===== src/rtl/mem_stage_unit.sv =====
// mem_stage_unit: RISC-V MEM stage doing 64-bit loads/stores over req/ack, with stall, branch resolve and the MEM/WB register
// Ports: clk, reset_n (async, active-low); EX/MEM controls (mem_to_reg, reg_write_en, mem_read, mem_write, branch, z_flag),
//        alu_out (address or ALU result), data (store data), rd, pc_next; data-memory bus dmem_req/we/addr/wdata/rdata/ack;
//        stall, pc_src, pc_target; misaligned_err/bus_err pulses; MEM/WB outputs *_out, mem_data_out.
module mem_stage_unit #(
  parameter int TIMEOUT = 16
) (
  input  logic        clk,
  input  logic        reset_n,
  input  logic        mem_to_reg,
  input  logic        reg_write_en,
  input  logic        mem_read,
  input  logic        mem_write,
  input  logic        branch,
  input  logic        z_flag,
  input  logic [63:0] alu_out,
  input  logic [63:0] data,
  input  logic [4:0]  rd,
  input  logic [63:0] pc_next,
  output logic        dmem_req,
  output logic        dmem_we,
  output logic [63:0] dmem_addr,
  output logic [63:0] dmem_wdata,
  input  logic [63:0] dmem_rdata,
  input  logic        dmem_ack,
  output logic        stall,
  output logic        pc_src,
  output logic [63:0] pc_target,
  output logic        misaligned_err,
  output logic        bus_err,
  output logic        mem_to_reg_out,
  output logic        reg_write_en_out,
  output logic [63:0] alu_out_out,
  output logic [63:0] mem_data_out,
  output logic [4:0]  rd_out
);
  typedef enum logic {IDLE, REQ} state_t;
  // Counter value seen on the TIMEOUT-th REQ cycle without an ack
  localparam logic [7:0] LAST = 8'(TIMEOUT - 1);
  state_t state, state_nx;
  logic [7:0] cnt;
  logic access, aligned, start, misalign, ack_done, abort, capture;
  assign access = mem_read | mem_write;
  assign aligned = alu_out[2:0] == 3'b000;
  assign pc_src = branch & z_flag;
  assign pc_target = pc_next;
  always_ff @(posedge clk or negedge reset_n) begin
    if (!reset_n) state <= IDLE;
    else state <= state_nx;
  end
  always_comb begin
    state_nx = state;
    start = 1'b0;
    misalign = 1'b0;
    ack_done = 1'b0;
    abort = 1'b0;
    if (state == IDLE) begin
      start = access & aligned;
      misalign = access & !aligned;
      state_nx = start ? REQ : IDLE;
    end else begin
      ack_done = dmem_ack;
      abort = !dmem_ack && cnt >= LAST;
      state_nx = (dmem_ack | abort) ? IDLE : REQ;
    end
  end
  // Gated with reset_n so the pipeline is released while reset is held
  assign stall = reset_n & (start | (state == REQ & !ack_done & !abort));
  // Only a non-memory instruction in IDLE or a completed access reaches WB; everything else is a bubble
  assign capture = (state == IDLE & !access) | ack_done;
  always_ff @(posedge clk or negedge reset_n) begin
    if (!reset_n) begin
      cnt <= '0;
      dmem_req <= 1'b0;
      dmem_we <= 1'b0;
      dmem_addr <= '0;
      dmem_wdata <= '0;
      misaligned_err <= 1'b0;
      bus_err <= 1'b0;
      mem_to_reg_out <= 1'b0;
      reg_write_en_out <= 1'b0;
      alu_out_out <= '0;
      mem_data_out <= '0;
      rd_out <= '0;
    end else begin
      cnt <= start ? '0 : (state == REQ && cnt != 8'hff) ? cnt + 8'd1 : cnt;
      dmem_req <= state_nx == REQ;
      if (start) begin
        dmem_we <= mem_write;
        dmem_addr <= alu_out;
        dmem_wdata <= data;
      end
      misaligned_err <= misalign;
      bus_err <= abort;
      mem_to_reg_out <= capture & mem_to_reg;
      reg_write_en_out <= capture & reg_write_en;
      alu_out_out <= capture ? alu_out : '0;
      mem_data_out <= (ack_done && !dmem_we) ? dmem_rdata : '0;
      rd_out <= capture ? rd : '0;
    end
  end
endmodule


===== config.mk =====
export PLATFORM = asap7
export DESIGN_NAME = mem_stage_unit
export DESIGN_NICKNAME = d
export VERILOG_FILES = /design/src/rtl/mem_stage_unit.sv
export SDC_FILE = /design/constraint.sdc
export NUM_CORES = 1
export LEC_CHECK = 0
export BUFFER_PORTS_ARGS = -buffer_cell BUFx2_ASAP7_75t_R
export CAP_MARGIN = 20
export CORE_MARGIN = 1
export CORE_UTILIZATION = 40
export CORNER = BC
export CTS_CLUSTER_SIZE = 16
export DETAILED_ROUTE_END_ITERATION = 12
export GPL_TIMING_DRIVEN = 0
export PLACE_DENSITY = 0.7
export SETUP_SLACK_MARGIN = 40.0
export SLEW_MARGIN = 20
export SYNTH_ARGS = -nofsm -noshare
export SYNTH_HDL_FRONTEND = slang
export SYNTH_SLANG_ARGS = --single-unit

===== constraint.sdc =====
# times in ps, capacitances in fF
create_clock -name clk -period 190 [get_ports clk]
set_input_delay 0 -clock clk [delete_from_list [all_inputs] [get_ports clk]]
set_output_delay 0 -clock clk [all_outputs]
set_load 0.5 [all_outputs]

# Word level (Yosys, flattened, before mapping)
# Cells that the tools add are included.
# totals
out_inout_bits	333
register_bits	275
word_cells	52
# op_classes
n_reduce_logical	11
n_lt_le_gt_ge	1
n_eq_ne	1
muxes	12
n_addsub	1
bitwise_logic	14
# op_table
cell	n
$mux 64	2
$mux 8	2
$and 1x1->1	9
$add 8x1->8 const B	1
$ge 8x4->1 const B	1
$ne 8x8->1 const B	1
$mux 1	7
$logic_not 1->1	6
$mux 5	1
$or 1x1->1	4
$logic_and 1x1->1	3
$logic_not 3->1	1
$reduce_bool 2->1	1
$not 1->1	1

# Longest topological paths before layout
# Gate-level depths: netlist (run 1).
# logic_depth
depth_word	7
mapped_depth	6

# Worst setup path after synthesis (run 1)
# OpenSTA, ideal clock, no wires.
# synth_path
path_type	register to register
start	register, netlist name dmem_req
end	register mem_data_out[10]
setup_slack_ps	30.2
path_stages_with_launch	7
period_less_slack_ps	159.8
t_required_ps	175.4
arrival_ps	145.2
setup_time_ps	14.6
path_cell_list	DFFASRHQNx1 -> BUFx6f -> INVx4 -> AND3x1 -> BUFx3 -> BUFx4f -> AND2x2
# synth_rtl
item	line	text
end signal: assignment	98	mem_data_out <= (ack_done && !dmem_we) ? dmem_rdata : '0;
end: declaration	34	output logic [63:0] mem_data_out,

# Worst setup path after layout (run 1)
# layout_path
start	register cnt[4]
end	output port stall
# layout_via
elab_chain_len	7
# layout_rtl
item	line	text
start: declaration	41	logic [7:0] cnt;
start signal: assignment	86	cnt <= start ? '0 : (state == REQ && cnt != 8'hff) ? cnt + 8'd1 : cnt;
$ge 8x4->1	63	abort = !dmem_ack && cnt >= LAST;
$logic_and 1x1->1	63	
$mux 1	57	if (state == IDLE) begin
$logic_not 1->1	68	assign stall = reset_n & (start | (state == REQ & !ack_done & !abort));
$and 1x1->1	68	
$or 1x1->1	68	
$and 1x1->1	68	
end: declaration	26	output logic stall,
# No other way between the ends.

==> results of run 1 <==
==> cell type report <==
| type | instances | area share |
|---|---|---|
| repair buffers | 1571 | 0.373 |
| flip-flops and latches | 275 | 0.320 |
| multi-input cells | 436 | 0.142 |
| plain buffers | 131 | 0.0506 |
| tie cells | 275 | 0.0369 |
| inverters | 271 | 0.0367 |
| clock buffers | 59 | 0.0275 |
| well taps | 150 | 0.0134 |
| clock inverters | 2 | 0.000492 |
==> worst min-delay path, cell delays in order <==
cell and delay [ps]:
BUFx2 11, BUFx2 12, BUFx2 13, OA21x2 12
==> how the worst min path moves through the flow <==
| stage | start | end | slack (ps) | cells after the start |
|---|---|---|---|---|
| 2_1_floorplan | reset_n | alu_out_out[0] | -17 | 0 |
| 3_3_place_gp | rd[3] | rd_out[3] | 12 | 2 |
| 3_5_place_dp | reset_n | mem_data_out[43] | 5 | 1 |
| 4_1_cts | alu_out[2] | alu_out_out[2] | -53 | 3 |
| 5_1_grt | alu_out[0] | alu_out_out[0] | -42 | 4 |
| 6_report | alu_out[0] | alu_out_out[0] | -37 | 4 |
==> flip-flops by register name (all words and copies together), names as in the netlist, 5 cells and up <==
| name | flops |
|---|---|
| dmem_addr | 64 |
| cnt | 8 |
| rd_out | 5 |
| mem_data_out | 64 |
| alu_out_out | 64 |
| dmem_wdata | 64 |
==> power groups by stage <==
stage                     sequential [µW]  combinational, µW  clock (µW)
after global placement               2160               1260           0
after floorplan                      2130                688           0
after detailed placement             2140               1270           0
final                                2110               2040        2020
after CTS                            2100               1640        1980
after global routing                 2120               2100        2080
==> cell usage in the layout (no fill, tap or decap), types with 4 or more instances in the layout <==
master          n
BUFx8          42
INVx1         270
BUFx2        1577
BUFx3          27
AND2x2          6
DFFASRHQNx1   275
OR3x1         131
OA211x2         6
OA21x2        199
BUFx12f        43
BUFx6f         58
TIEHIx1       275
AND2x4         63
BUFx4f          4
BUFx4           5
NAND2x1         4
==> metal layers <==
layer,up-vias,global-route usage,routed length [µm]
M1,6815,-,-
M2,10400,0.267,2170
M3,2591,0.274,3960
M4,485,0.0636,1390
M5,10,0.0483,489
M6,6,0,0
M7,-,0,1
==> per-stage QoR <==
step                std cells  utilization  total power, µW
floorplan                1385            -             2810
global placement         2073        0.542             3410
detailed placement       2076        0.545             3410
CTS                      2605        0.669             5720
global route             3170        0.784             6300
finish                   3170        0.784             6180
==> cells by family after synthesis <==
kind of cell	count (synthesis)	share of synthesized area
buffers and inverters	402	0.139
flip-flops	275	0.616
AND/OR/NAND/NOR	222	0.117
AO/OA/AOI/OAI	211	0.129
other	1	0.000258
==> repair_timing <==
item | in CTS | in global routing
gates resized for setup | 166 | 110
setup endpoints to repair | 263 | 271
hold buffers | 435 | 529
pin swaps | 64 | 107
setup buffers | 15 | 20
cloned | 18 | 16
hold endpoints to repair | 472 | 247
==> impl_metrics.yaml, run 1 <==
run_status:
  status: "finished, violations left"
  violations: "hold timing, setup timing"
routing:
  wl_per_cell_um: 2.53
  first_pass_iters: 5
  ant_nets: 0
  num_vias: 20300
  drt_first_iter_violations: 461
  viasPerCell: 6.42
  drcViolationCount: 0
  wirelength_mm: 8.01
setup_path:
  crit_fanout: 6
  cp-end-kind: "primary output"
  path_cells: "AND4x1, AND4x1, OA21x2, BUFx3"
  cp.arrival_ps: 216
  slowest_delay_ps: 53
  ff2ff_setup_slack_ps: -2
  cpMostUsedCell: "AND4x1"
  path_buf_inv: 1
  timing.rr.end: "dmem_wdata[15]"
  crit_cells: 4
  crit_family: "simple AND/OR/NAND/NOR gates"
  cp_data_required_time_ps: 190
  cpMaxStageDelayCell: "DFFASRHQNx1"
  startpoint_type: "register"
  regToRegStartpoint: "dmem_req"
  setup.worst_path.start: "cnt[4]"
  rr_worst_depth: 8
  critPathCapture: "stall"
  critPathKind: "reg -> out"
power_and_ir_drop:
  p_per_area_mw_per_mm2: 19000
  power_frac_comb: 0.331
  power.internal_uw: 4390
  ir_drop_uv: 9100
  switching_power_uw: 1790
  p_clk_frac: 0.327
  power.leakage_uw: 0.181
  switching_share: 0.290
  power_frac_seq: 0.342
cts:
  clockBufferDepth: 3
  clock-sinks: 275
  htreeDepth: 2
  worstSkewPairLatency_ps: 72
  cts_tree: "built"
  cts-root-buf: "BUFx4"
  clk_pin_slew_worst_paths_ps: 13
  numCtsBuffers: 34
timing:
  hold_viol_final: 63
  hold_slack_ps: -36.7
  layout_min_cycle_time_ps: 216
  fin_ws_ps: -26.4
  worstMarginPinSlew_ps: 205
  fin_crit_sh: 1.14
  rsz0062_at_grt: "true"
  clock_skew_ps: 4.34
  maxSlewViolCount: 0
  fin_setup_tns_ps: -32.4
  max_freq_mhz: 4620
  final-setup-viol-count: 10
  maxSlewHeadroom: 0.359
floorplanning:
  std_cell_rows: 75
  io_pins: 603
  start_util: 0.408
  die_h_um: 22.6
  fp.coreArea_um2: 416
  die_area_um2: 510
  die_x_um: 22.6
placement:
  portBuffers: 538
  dp_hpwl_mm: 3.66
  placed_area_um2: 226
  place_congestion: 0.584
  dp_slack_ps: 12.0
grt:
  track_usage: 0.133
  grt_pass1_vias: 15400
  grt_max_degree: 79
  overflow: 0
  grt_pass1_wl_mm: 8.49
logic_synthesis:
  yosysTopAreaCell: "DFFASRHQNx1"
  synth_cell_types: 26
  netlist_top_cells_count: "DFFASRHQNx1 (275), INVx1 (270), OA21x2 (199)"
  synth_area_um2: 169
  yosys-top-cells-area: "DFFASRHQNx1 (62%), OA21x2 (12%), INVx1 (7.0%)"
  ys.flop_type: "DFFASRHQNx1"
  async_reset_ff_frac: 1.00
  synth_top_area_share: 0.616
  synth_warnings: 1
  post-synth-top-count-cell: "DFFASRHQNx1"
  yosys_register_bits: 275
  syn_avg_cell_area_um2: 0.152
  syn_inst: 1111
  ys_seq_area_frac: 0.616
layout:
  antenna_cells: 0
  multi_input_area_um2: 46.1
  syn2layout_area_growth_pct: 92.3
  drive_above_1_share: 0.679
  seqCellArea_um2: 104
  fillers: 1327
  stdcell_area_um2: 326
  fin_nets: 3265
hold_path:
  holdCritPathClass: "in -> reg"
run:
  maxCapViolations: 0
Note: power is estimated with default switching activity, not from simulation.
==> run 2, diff against run 1 <==
- SLEW_MARGIN: 20 -> 40
- clock period: 190 -> 280 ps (I/O delays scaled with it)
==> run 2 against run 1 <==
Against the previous run:
- utilization down 5.1 points
- sequential share of layout area is 2.2 points higher
- non-clock buffer count down 80
- global-route usage fell by 0.50 points
- the flow finishes with violations (hold timing)
- sequential power shrank 32%
==> impl_metrics.yaml, run 2 (synthesis results as in run 1) <==
setup_path:
  startpoint_type: "register"
  cp.arrival_ps: 233
  cp-end-kind: "primary output"
  crit_fanout: 9
  timing.rr.end: "dmem_wdata[51]"
  path_cells: "OR4x1, BUFx2, AND4x1, OA21x2, BUFx2"
  cpMostUsedCell: "BUFx2"
  cpMaxStageDelayCell: "DFFASRHQNx1"
  regToRegStartpoint: "dmem_req"
  slowest_delay_ps: 54
  ff2ff_setup_slack_ps: 75
  critPathKind: "reg -> out"
  cp_data_required_time_ps: 280
  rr_worst_depth: 7
cts:
  htreeDepth: 2
  worstSkewPairLatency_ps: 71
  numCtsBuffers: 34
  clockBufferDepth: 3
  clock-sinks: 275
  clk_pin_slew_worst_paths_ps: 14
  cts_resized: 0
  cts_tree: "built"
  cts-root-buf: "BUFx4"
placement:
  place_inst: 2077
  placed_area_um2: 226
  portBuffers: 538
  place_congestion: 0.564
  dp_hpwl_mm: 3.68
floorplanning:
  die_area_um2: 510
  std_cell_rows: 75
  fp.coreArea_um2: 416
  start_util: 0.408
  die_h_um: 22.6
  io_pins: 603
  die_x_um: 22.6
routing:
  drt_first_iter_violations: 383
  drcViolationCount: 0
  first_pass_iters: 5
  wirelength_mm: 7.13
  wl_per_cell_um: 2.31
  viasPerCell: 6.25
  ant_nets: 0
  num_vias: 19300
timing:
  worstMarginPinSlew_ps: 152
  hold_slack_ps: -23.3
  hold_viol_final: 58
  fin_crit_sh: 0.832
  final-setup-viol-count: 0
  maxSlewViolCount: 0
  maxSlewHeadroom: 0.524
  clock_skew_ps: 3.81
  rsz0062_at_grt: "false"
  max_freq_mhz: 4290
  layout_min_cycle_time_ps: 233
hold_path:
  whs_path_depth: 5
  min_from: "dmem_rdata[35]"
  holdCritPathClass: "in -> reg"
  hold_end: "mem_data_out[35]"
run:
  maxCapViolations: 0
layout:
  drive_above_1_share: 0.668
  syn2layout_area_growth_pct: 79.8
  layout_commonest_cell: "BUFx2"
  antenna_cells: 0
  fin_nets: 3182
  final_cell_mix: "BUFx2 (1587), DFFASRHQNx1 (275), TIEHIx1 (275)"
  instances_no_fill: 3081
  stdcell_area_um2: 304
power_and_ir_drop:
  power.leakage_uw: 0.162
  p_per_area_mw_per_mm2: 13000
  ir_drop_uv: 5150
grt:
  grt_pass1_wl_mm: 8.23
  track_usage: 0.128
  grt_pass1_vias: 15000
  overflow: 0
  grt_max_degree: 73
run_status:
  status: "finished, violations left"
  violations: "hold timing"
-- run 2: cell count changes in the layout (fill, tap and decap cells not counted), moves of 2 or more --
cell | previous run | this run
BUFx3 | 27 | 6
BUFx4f | 4 | 7
BUFx16f | 3 | 6
AND2x2 | 6 | 69
BUFx6f | 58 | 23
BUFx2 | 1577 | 1587
AND2x4 | 63 | 0
BUFx12f | 43 | 0
NOR3x2 | 2 | 0
-- run 2: worst max path at each step --
stage	cells after the start	slack, ps	from	endpoint
final	5	47	cnt[0]	stall
after global routing	5	40	cnt[0]	stall
after CTS	12	43	reset_n	stall
after detailed placement	6	100	dmem_req	mem_data_out[31]
after global placement	3	-192	reset_n	stall
after floorplan	6	120	dmem_req	mem_data_out[10]
-- run 2: worst max-delay path: cells and delay by family (launching register included) --
family                 cells  cell delay, ps
buffers and inverters      2              37
DFF                        1              54
and+or+nand+nor            2              50
AOI/OAI and AO/OA          1              19
-- run 2: power by group --
| part | internal [µW] | total, µW | switching (µW) | leakage (µW) |
|---|---|---|---|---|
| Combinational | 731 | 1250 | 519 | 0.124 |
| Sequential | 1360 | 1430 | 72.1 | 0.0308 |
| Clock | 722 | 1270 | 543 | 0.00689 |
| Total | 2810 | 3950 | 1130 | 0.162 |
-- run 2: final cells by class --
cell class              count  area [µm²]
fillers                  1515         111
repair buffers           1491         111
flip-flops and latches    275         104
multi-input cells         433        41.6
tie cells                 275        12.0
inverters                 271        11.9
plain buffers             131        11.6
clock buffers              54        8.12
well taps                 150        4.37
clock inverters             1      0.0875
-- run 2: routing by layer --
layer  wire length [µm]  track usage  up-vias
M1                    -            -     6641
M2                 1950        0.271     9912
M3                 3570        0.252     2276
M4                 1170       0.0627      437
M5                  431       0.0448        4
M6                    0            0        0
M7                    0            0        -
-- run 2: metrics by stage --
step | worst slack [ps] | hold WS, ps | TNS, ps | power [µW] | util
2_1_floorplan | 120 | -16.9 | 0 | 1910 | -
3_3_place_gp | -192 | 11.6 | -16421 | 2320 | 0.541
3_5_place_dp | 100 | -3.10 | 0 | 2320 | 0.545
4_1_cts | 42.9 | -48.3 | 0 | 3680 | 0.640
5_1_grt | 39.5 | -29.1 | 0 | 4050 | 0.733
6_report | 47.1 | -23.3 | 0 | 3950 | 0.733
-- run 2: what timing repair did --
item	4_1_cts	5_1_grt
setup buffers	0	2
endpoints found under the hold margin	488	266
setup endpoints to repair	0	1
hold buffers	429	514
==> run 3, diff against run 2 <==
- clock period: 280 -> 230 ps (I/O delays scaled with it)
==> run 3 against run 2 <==
Against the previous run:
- the run still ends with hold timing unresolved
- critical path depth grew 2
- design area is 0.23% higher
- worst setup slack worse by 46 ps
- utilization rose by 0.17 points
- routed wire length rose by 1.1%
- die area stayed put
- clock power grew 21%
- clock-buffer cell count unchanged
- first-iteration DRC count down 22%
- register-to-register slack got worse by 28 ps
- total power grew 21%
- final cell count increased by 0.45%
==> impl_metrics.yaml, run 3 (synthesis results as in run 1) <==
run_status:
  status: "finished, violations left"
  violations: "hold timing"
timing:
  fin_setup_tns_ps: 0
  max_freq_mhz: 4370
  worstMarginPinSlew_ps: 196
  maxSlewHeadroom: 0.389
  rsz0062_at_grt: "true"
  layout_min_cycle_time_ps: 229
  final-setup-viol-count: 0
  clock_skew_ps: 5.11
  maxSlewViolCount: 0
  hold_viol_final: 132
  hold_slack_ps: -62.9
  fin_crit_sh: 0.995
routing:
  wirelength_mm: 7.20
  drcViolationCount: 0
  wl_per_cell_um: 2.33
  drt_first_iter_violations: 297
  num_vias: 19400
  viasPerCell: 6.27
  first_pass_iters: 5
  ant_nets: 0
power_and_ir_drop:
  power.leakage_uw: 0.157
  p_per_area_mw_per_mm2: 15700
  ir_drop_uv: 5690
layout:
  fin_nets: 3196
  final_cell_mix: "BUFx2 (1590), DFFASRHQNx1 (275), TIEHIx1 (275)"
  drive_above_1_share: 0.670
  antenna_cells: 0
  layout_commonest_cell: "BUFx2"
  instances_no_fill: 3095
  stdcell_area_um2: 305
  syn2layout_area_growth_pct: 80.2
cts:
  cts_tree: "built"
  htreeDepth: 2
  cts-root-buf: "BUFx4"
  numCtsBuffers: 34
  clockBufferDepth: 3
  worstSkewPairLatency_ps: 72
  clk_pin_slew_worst_paths_ps: 13
  clock-sinks: 275
setup_path:
  cpMostUsedCell: "BUFx16f"
  critPathKind: "in -> out"
  path_cells: "BUFx8, BUFx2, BUFx16f, BUFx16f, BUFx16f, OA21x2, BUFx3"
  startpoint_type: "primary input"
  cpMaxStageDelayCell: "BUFx16f"
  crit_fanout: 82
  cp.arrival_ps: 229
  cp_data_required_time_ps: 230
  slowest_delay_ps: 40
  cp-end-kind: "primary output"
placement:
  placed_area_um2: 226
  place_congestion: 0.564
  dp_hpwl_mm: 3.68
  portBuffers: 538
  place_inst: 2077
grt:
  overflow: 0
  grt_pass1_wl_mm: 8.07
  grt_max_degree: 83
  track_usage: 0.125
  grt_pass1_vias: 15100
hold_path:
  holdCritPathClass: "in -> async"
floorplanning:
  start_util: 0.408
  io_pins: 603
  std_cell_rows: 75
  die_x_um: 22.6
  fp.coreArea_um2: 416
  die_area_um2: 510
  die_h_um: 22.6
run:
  maxCapViolations: 0
[run 3: final cells by class]
class                   instances  area (µm²)
flip-flops and latches        275         104
fillers                      1460         110
inverters                     271        11.9
tie cells                     275        12.0
plain buffers                 131        11.7
clock inverters                 1      0.0875
repair buffers               1505         111
clock buffers                  54        8.12
well taps                     150        4.37
multi-input cells             433        41.6
[run 3: timing repair]
item	in CTS	in global routing
resized for setup	7	0
endpoints found under the hold margin	488	337
cloned	0	1
setup buffers	11	0
pin swaps	3	0
endpoints found under the setup margin	1	1
hold buffers	434	517
[run 3: worst max-delay path, delay by kind of cell]
kind	cells	cell delay (ps)
AO/OA/AOI/OAI	1	22
buffers and inverters	6	139
[run 3: worst paths after layout]
check | startpoint | endpoint | slack (ps) | depth (start not counted)
hold reg to reg | dmem_addr[1] | dmem_addr[1] | 48 | 2
min in group clk | dmem_ack | bus_err | -24 | 5
setup reg to reg | dmem_req | dmem_addr[11] | 47 | 5
hold / removal | reset_n | mem_data_out[55] | -63 | 2
setup / recovery | reset_n | stall | 1 | 7
max in group asynchronous | reset_n | cnt[2] | 99 | 5
[run 3: report_power, final]
| group | switching, µW | internal [µW] | leakage (µW) |
|---|---|---|---|
| registers | 81.8 | 1660 | 0.0308 |
| logic | 633 | 866 | 0.120 |
| clock network | 664 | 879 | 0.00689 |
[run 3: stage by stage]
step	hold WS [ps]	total power, µW	setup slack, ps	utilization
2_1_floorplan	-16.9	2320	70.2	-
3_3_place_gp	11.6	2820	-242	0.541
3_5_place_dp	-3.10	2820	50.1	0.545
4_1_cts	-66.0	4510	20.4	0.643
5_1_grt	-68.9	4900	2.02	0.734
6_report	-62.9	4780	1.25	0.734
[run 3: per-layer routing]
layer	global-route usage	wire [µm]	up-vias
M1	-	-	6669
M2	0.260	2060	9969
M3	0.253	3500	2336
M4	0.0609	1220	428
M5	0.0403	427	2
M6	0	0	0
M7	0	0	-
